--- src/rtl/fan_row_accumulator_pkg.sv ---
// Shared lane layout and state encoding for the fan adder output path.
package fan_row_accumulator_pkg;

  typedef enum logic {
    ST_ACC   = 1'b0,
    ST_DRAIN = 1'b1
  } state_e;

  // Lane layout: data at the bottom, row index above it, ctrl on top.
  function automatic int unsigned data_lsb();
    return 0;
  endfunction

  function automatic int unsigned row_lsb(input int unsigned dw_data);
    return dw_data;
  endfunction

  function automatic int unsigned ctrl_lsb(input int unsigned dw_data, input int unsigned dw_row);
    return dw_data + dw_row;
  endfunction

  // A lane carries a live value when either of the two top ctrl bits is set
  // (adder result or kept bypass line).
  function automatic int unsigned live_hi_bit(input int unsigned dw_ctrl);
    return dw_ctrl - 1;
  endfunction

  function automatic int unsigned live_lo_bit(input int unsigned dw_ctrl);
    return dw_ctrl - 2;
  endfunction

endpackage

--- src/rtl/fan_row_lane_sum.sv ---
// Combinational per-row reduction of one beat: sums the data of every live
// lane into its row bucket and flags which rows were hit.
module fan_row_lane_sum
  import fan_row_accumulator_pkg::*;
#(
  parameter int unsigned DW_DATA = 8,
  parameter int unsigned DW_ROW  = 4,
  parameter int unsigned DW_CTRL = 4,
  parameter int unsigned DW_LINE = DW_DATA + DW_ROW + DW_CTRL,
  parameter int unsigned NUM_IN  = 4,
  parameter int unsigned NUM_ROW = 1 << DW_ROW,
  parameter int unsigned DW_ACC  = 16
) (
  input  logic [NUM_IN*DW_LINE-1:0]         lanes_i,
  output logic [NUM_ROW-1:0][DW_ACC-1:0]    sum_o,
  output logic [NUM_ROW-1:0]                hit_o
);

  localparam int unsigned DATA_LSB = data_lsb();
  localparam int unsigned ROW_LSB  = row_lsb(DW_DATA);
  localparam int unsigned CTRL_LSB = ctrl_lsb(DW_DATA, DW_ROW);
  localparam int unsigned LIVE_HI  = live_hi_bit(DW_CTRL);
  localparam int unsigned LIVE_LO  = live_lo_bit(DW_CTRL);

  // Lower ctrl bits carry no meaning for the accumulator.
  logic unused_lane_bits;
  assign unused_lane_bits = ^lanes_i;

  // Scatter every live lane into its row bucket; lanes sharing a row add up.
  always_comb begin
    sum_o = '0;
    hit_o = '0;
    for (int unsigned i = 0; i < NUM_IN; i++) begin
      if (lanes_i[i*DW_LINE + CTRL_LSB + LIVE_HI] || lanes_i[i*DW_LINE + CTRL_LSB + LIVE_LO]) begin
        sum_o[lanes_i[i*DW_LINE + ROW_LSB +: DW_ROW]] =
          sum_o[lanes_i[i*DW_LINE + ROW_LSB +: DW_ROW]]
          + DW_ACC'(lanes_i[i*DW_LINE + DATA_LSB +: DW_DATA]);
        hit_o[lanes_i[i*DW_LINE + ROW_LSB +: DW_ROW]] = 1'b1;
      end
    end
  end

endmodule

--- src/rtl/fan_row_accumulator.sv ---
// Per-row accumulator bank behind the last fan adder stage. Accumulates live
// lanes for one tile, then drains touched rows in ascending order.
module fan_row_accumulator
  import fan_row_accumulator_pkg::*;
#(
  parameter int unsigned DW_DATA = 8,
  parameter int unsigned DW_ROW  = 4,
  parameter int unsigned DW_CTRL = 4,
  parameter int unsigned DW_LINE = DW_DATA + DW_ROW + DW_CTRL,
  parameter int unsigned NUM_IN  = 4,
  parameter int unsigned NUM_ROW = 1 << DW_ROW,
  parameter int unsigned DW_ACC  = 16
) (
  input  logic                      clk,
  input  logic                      rst,
  input  logic                      in_valid,
  output logic                      in_ready,
  input  logic [NUM_IN*DW_LINE-1:0] in,
  input  logic                      in_last,
  output logic                      out_valid,
  input  logic                      out_ready,
  output logic [DW_ROW-1:0]         out_row,
  output logic [DW_ACC-1:0]         out_data,
  output logic                      tile_done
);

  state_e                         state_q, state_d;
  logic [NUM_ROW-1:0][DW_ACC-1:0] acc_q, acc_d;
  logic [NUM_ROW-1:0]             touched_q, touched_d;
  logic                           tile_done_q, tile_done_d;

  logic [NUM_ROW-1:0][DW_ACC-1:0] beat_sum;
  logic [NUM_ROW-1:0]             beat_hit;
  logic [DW_ROW-1:0]              sel_row;
  logic                           sel_found;
  logic                           accept;
  logic                           drain_hs;

  fan_row_lane_sum #(
    .DW_DATA (DW_DATA),
    .DW_ROW  (DW_ROW),
    .DW_CTRL (DW_CTRL),
    .DW_LINE (DW_LINE),
    .NUM_IN  (NUM_IN),
    .NUM_ROW (NUM_ROW),
    .DW_ACC  (DW_ACC)
  ) u_lane_sum (
    .lanes_i (in),
    .sum_o   (beat_sum),
    .hit_o   (beat_hit)
  );

  // Lowest touched row is the next one to drain.
  always_comb begin
    sel_row   = '0;
    sel_found = 1'b0;
    for (int unsigned r = 0; r < NUM_ROW; r++) begin
      if (touched_q[r] && !sel_found) begin
        sel_row   = DW_ROW'(r);
        sel_found = 1'b1;
      end
    end
  end

  assign in_ready  = (state_q == ST_ACC);
  assign accept    = in_valid && in_ready;
  assign out_valid = (state_q == ST_DRAIN) && sel_found;
  assign out_row   = (state_q == ST_DRAIN) ? sel_row : '0;
  assign out_data  = out_valid ? acc_q[sel_row] : '0;
  assign drain_hs  = out_valid && out_ready;
  assign tile_done = tile_done_q;

  // Next-state: accumulate beats in ACC, retire one row per handshake in DRAIN.
  always_comb begin
    state_d     = state_q;
    acc_d       = acc_q;
    touched_d   = touched_q;
    tile_done_d = 1'b0;
    unique case (state_q)
      ST_ACC: begin
        if (accept) begin
          for (int unsigned r = 0; r < NUM_ROW; r++) begin
            acc_d[r] = acc_q[r] + beat_sum[r];
          end
          touched_d = touched_q | beat_hit;
          if (in_last) state_d = ST_DRAIN;
        end
      end
      ST_DRAIN: begin
        if (drain_hs) begin
          touched_d[sel_row] = 1'b0;
          acc_d[sel_row]     = '0;
        end
        // Leaving as soon as the bitmap empties also covers an empty tile,
        // which therefore spends a single cycle in DRAIN.
        if (touched_d == '0) begin
          state_d     = ST_ACC;
          tile_done_d = 1'b1;
        end
      end
      default: state_d = ST_ACC;
    endcase
  end

  // State registers with synchronous active-low reset.
  always_ff @(posedge clk) begin
    if (!rst) begin
      state_q     <= ST_ACC;
      acc_q       <= '0;
      touched_q   <= '0;
      tile_done_q <= 1'b0;
    end else begin
      state_q     <= state_d;
      acc_q       <= acc_d;
      touched_q   <= touched_d;
      tile_done_q <= tile_done_d;
    end
  end

endmodule
--- config.mk ---
export PLATFORM = ihp-sg13g2
export DESIGN_NAME = fan_row_accumulator
export DESIGN_NICKNAME = d
export VERILOG_FILES = /design/src/rtl/fan_row_accumulator_pkg.sv /design/src/rtl/fan_row_lane_sum.sv /design/src/rtl/fan_row_accumulator.sv
export SDC_FILE = /design/constraint.sdc
export NUM_CORES = 2
export LEC_CHECK = 0
export BUFFER_PORTS_ARGS = -buffer_cell sg13g2_buf_2
export CAP_MARGIN = 40
export CORE_MARGIN = 20
export CORE_UTILIZATION = 45
export DETAILED_ROUTE_END_ITERATION = 7
export PLACE_DENSITY = 0.62
export SYNTH_ARGS = -nofsm -noshare
export SYNTH_HDL_FRONTEND = slang
export SYNTH_SLANG_ARGS = --single-unit
--- constraint.sdc ---
create_clock -name clk -period 6.4 [get_ports clk]
set_input_delay 1.6 -clock clk [delete_from_list [all_inputs] [get_ports clk]]
set_output_delay 1.6 -clock clk [all_outputs]
set_load 0.02 [all_outputs]
==> flow_summary_export.csv <==
group,metric,value,unit
status,outcome,"finished, violations left",
status,violations,"setup timing",
route,postRouteAntennaNets,0,
floorplan,ioPinCount,92,
timing,fin_crit_sh,104,%
finish,fin_area,87800,sq um
logic_synthesis,synth.yosys.seq_area_share,18.6,%
global_routing,antenna_found_initial,0,
placed_design,portBuffers,83,
route,drc,0,
global_routing,first_global_vias,49097,
hold_path,whs_path_depth,2,
power,p_clk_share,27.6,%
global_routing,grt_max_degree,9,
finish,filler_cell_count,9513,
timing,hold_viol_final,0,
clock_network,cts-root-buf,"buf_16",
finish,final_cell_mix,"buf_1 (1,743), nor2_1 (699), o21ai_1 (536), nand2_1 (532), buf_2 (367)",
logic_synthesis,syn_area,72100,sq um
worst_setup_path,slowest_delay,0.23,ns
power,p_sw_share,29.6,%
timing,drv_fanout,0,
timing,slew_violations,0,
worst_setup_path,cpMaxStageDelayCell,"or3_2",
floorplan,floorplan.initialDensity,45.4,%
finish,area_growth_syn_to_layout,21.8,%
timing,setup_viol,113,
finish,drive_gt1_share,11.5,%
timing,fin_crit,6.68,ns
power,comb_power_share,33.3,%
logic_synthesis,synthCells,6167,
timing,worst_slack,-0.276,ns
route,avgRoutedWirePerCell,36.3,um
timing,slew_headroom,65.2,%
power,intPower,4.39,mW
hold_path,whs_endpoint,"acc_q[206]",
logic_synthesis,ys_ff_latch,274,
worst_setup_path,crit_top_cell,"buf_2",
floorplan,dieArea,194000,sq um
global_routing,grt-ovfl-total,0,
route,viasPerCell,7.16,
worst_setup_path,cp-end-kind,"flop",
worst_setup_path,r2r_start,"touched_q[2]",
timing,fin_skew,0.00935,ns
floorplan,die_h,440,um
power,p_sw,1.85,mW
worst_setup_path,reg2reg_slack,1.67,ns
flow_run,cap_violations,0,
timing,worst_slew_pin_slew,0.873,ns
clock_network,clock_path_buffers,3,
worst_setup_path,start_kind,"primary input",
power,leakagePower,4820,nW
hold_path,worst_hold_path_type,"flop to flop",
placed_design,dp_hpwl,233000,um
worst_setup_path,critPathKind,"primary input to flop",
worst_setup_path,cp_max_fo,8,
finish,multi_input_area,49200,sq um
clock_network,cts_tree,"done",
floorplan,taps,0,
power,cellPowerDensity,71.1,nW/um^2
route,drtIter0Drc,7012,
finish,nets,7835,
global_routing,track_usage,17.8,%
clock_network,clock-sinks,274,
power,ir_worst_vdd,7.22,mV
finish,diodes,0,
floorplan,die-width,440,um
logic_synthesis,syn_area_per_cell,11.7,sq um
route,num_vias,55659,
route,drt_first_pass_iters,6,
worst_setup_path,cp_data_arrival_time,6.84,ns
route,drt-total-wl,282000,um
finish,layout.area.seq,13400,sq um
floorplan,rows,105,
global_routing,grt_pass1_wl,391000,um
logic_synthesis,yosys_warnings,1,
clock_network,clkTransAtPathRegs,0.02,ns
worst_setup_path,rr_endpoint,"acc_q[230]",
clock_network,numCtsBuffers,44,
logic_synthesis,synth_cell_types,42,
hold_path,hold_start,"acc_q[206]",
clock_network,ctsHtreeMaxLevel,3,
worst_setup_path,r2r_cells,24,
floorplan,core_area,159000,sq um
timing,fmax,150,MHz
power,pwr-share-seq,39.1,%
clock_network,insertion_delay,0.29,ns
placed_design,routabilityCongestion,0.755,
placed_design,dp_slack,-0.631,ns
timing,grt_setup_unrepaired,"true",
finish,final_common_cell,"buf_1",
worst_setup_path,required,6.56,ns
placed_design,dpl-instance-area,81000,sq um
area by class of cell:
cell class	count	area share, %
flip-flops and latches	274	15.3
tie cells	274	2.27
clock inverters	2	0.0207
multi-input cells	4683	56.0
inverters	179	1.11
repair buffers	2310	22.7
clock buffers	49	2.53
critical path: cells and delay by family:
kind                   cells  cell delay (ns)
AO/OA/AOI/OAI             13             1.87
XOR/XNOR                   1             0.12
buffers and inverters     14             1.54
multiplexers               1             0.18
AND/OR/NAND/NOR           11             1.53
cells by family after synthesis:
| family | after synthesis | share of synthesized area, % |
|---|---|---|
| AOI/OAI and AO/OA | 1594 | 23.3 |
| xor gates and xnor gates | 165 | 3.32 |
| DFF | 274 | 18.6 |
| buffers and inverters | 1209 | 14.6 |
| other | 1 | 0.0101 |
| and+or+nand+nor | 2788 | 34.4 |
| muxes | 136 | 5.72 |
worst max-delay path by stage:
stage / from / end / slack (ns) / cells after the start
3_5_place_dp: in[25] / acc_q[125] / -0.63 / 34
2_1_floorplan: in[8] / acc_q[43] / 0.004 / 45
3_3_place_gp: in[26] / acc_q[191] / -0.57 / 37
5_1_grt: in[27] / acc_q[254] / -0.38 / 39
6_report: in[10] / acc_q[93] / -0.28 / 40
4_1_cts: in[26] / acc_q[153] / -0.03 / 55
sequential cells by signal, indices dropped and copies added, names as in the netlist:
name,cells
acc_q,256
state_q,1
tile_done,1
touched_q,16
stage by stage:
stage | std cells | power [mW] | util [%] | TNS [ns] | hold WS, ns
after floorplan | 6440 | 3.70 | - | 0 | 0.283
after global placement | 7438 | 4.31 | 51.0 | -41.39 | 0.304
after detailed placement | 7439 | 4.34 | 51.0 | -52.37 | 0.312
after CTS | 7571 | 6.07 | 53.0 | -0.0589 | 0.319
after global routing | 7771 | 6.41 | 55.3 | -24.33 | 0.335
final | 7771 | 6.24 | 55.3 | -15.23 | 0.320
routing by layer:
metal   track usage, %  wire length [um]
Metal4            5.03             47600
Metal2            38.9            108000
Metal5            1.23              9440
Metal3            27.6            116000
power groups by stage:
stage          clock (mW)  combinational, mW  sequential (mW)
6_report             1.72               2.08             2.44
5_1_grt              1.79               2.17             2.45
4_1_cts              1.72               1.91             2.44
3_5_place_dp            0               1.88             2.46
3_3_place_gp            0               1.85             2.46
2_1_floorplan           0               1.28             2.42
synth_stat cells:
| library cell | n | area, sq um |
|---|---|---|
| o21ai_1 | 536 | 4860 |
| nand2b_2 | 4 | 58.1 |
| nor4_2 | 12 | 261 |
| nand4_1 | 153 | 1670 |
| nand2b_1 | 93 | 844 |
| and2_1 | 154 | 1400 |
| buf_8 | 42 | 991 |
| nor2b_1 | 65 | 590 |
| or2_1 | 73 | 662 |
| xor2_1 | 59 | 856 |
| mux4_1 | 83 | 3160 |
| dfrbpq_1 | 274 | 13400 |
| nor3_1 | 243 | 2200 |
| buf_2 | 172 | 1560 |
| nand3_1 | 337 | 3060 |
| nand2_2 | 4 | 43.5 |
| a21o_1 | 117 | 1490 |
| and3_1 | 59 | 749 |
| nor2_1 | 719 | 5220 |
| tiehi | 1 | 7.26 |
| or3_1 | 42 | 533 |
| or4_1 | 47 | 682 |
| nor4_1 | 121 | 1320 |
| nor3_2 | 28 | 457 |
| buf_16 | 10 | 454 |
| buf_4 | 97 | 1410 |
| or2_2 | 1 | 10.9 |
| mux2_1 | 53 | 962 |
| and3_2 | 4 | 50.8 |
| nor2b_2 | 2 | 25.4 |
| xnor2_1 | 106 | 1540 |
| nand2_1 | 553 | 4010 |
| a221oi_1 | 233 | 3380 |
| a21oi_2 | 14 | 203 |
| a21oi_1 | 389 | 3530 |
| and4_1 | 27 | 392 |
| or3_2 | 2 | 29.0 |
| inv_1 | 179 | 974 |
| a22oi_1 | 305 | 3310 |
| buf_1 | 709 | 5150 |
| nand3b_1 | 34 | 432 |
| nor2_2 | 11 | 120 |
repair_timing:
| item | in CTS | in global routing |
|---|---|---|
| setup endpoints to repair | 88 | 143 |
| pin swaps | 62 | 400 |
| hold buffers | 0 | 0 |
| setup buffers | 81 | 235 |
| resized for setup | 62 | 369 |
| gates cloned | 0 | 0 |
(Power assumes the default switching activity.)
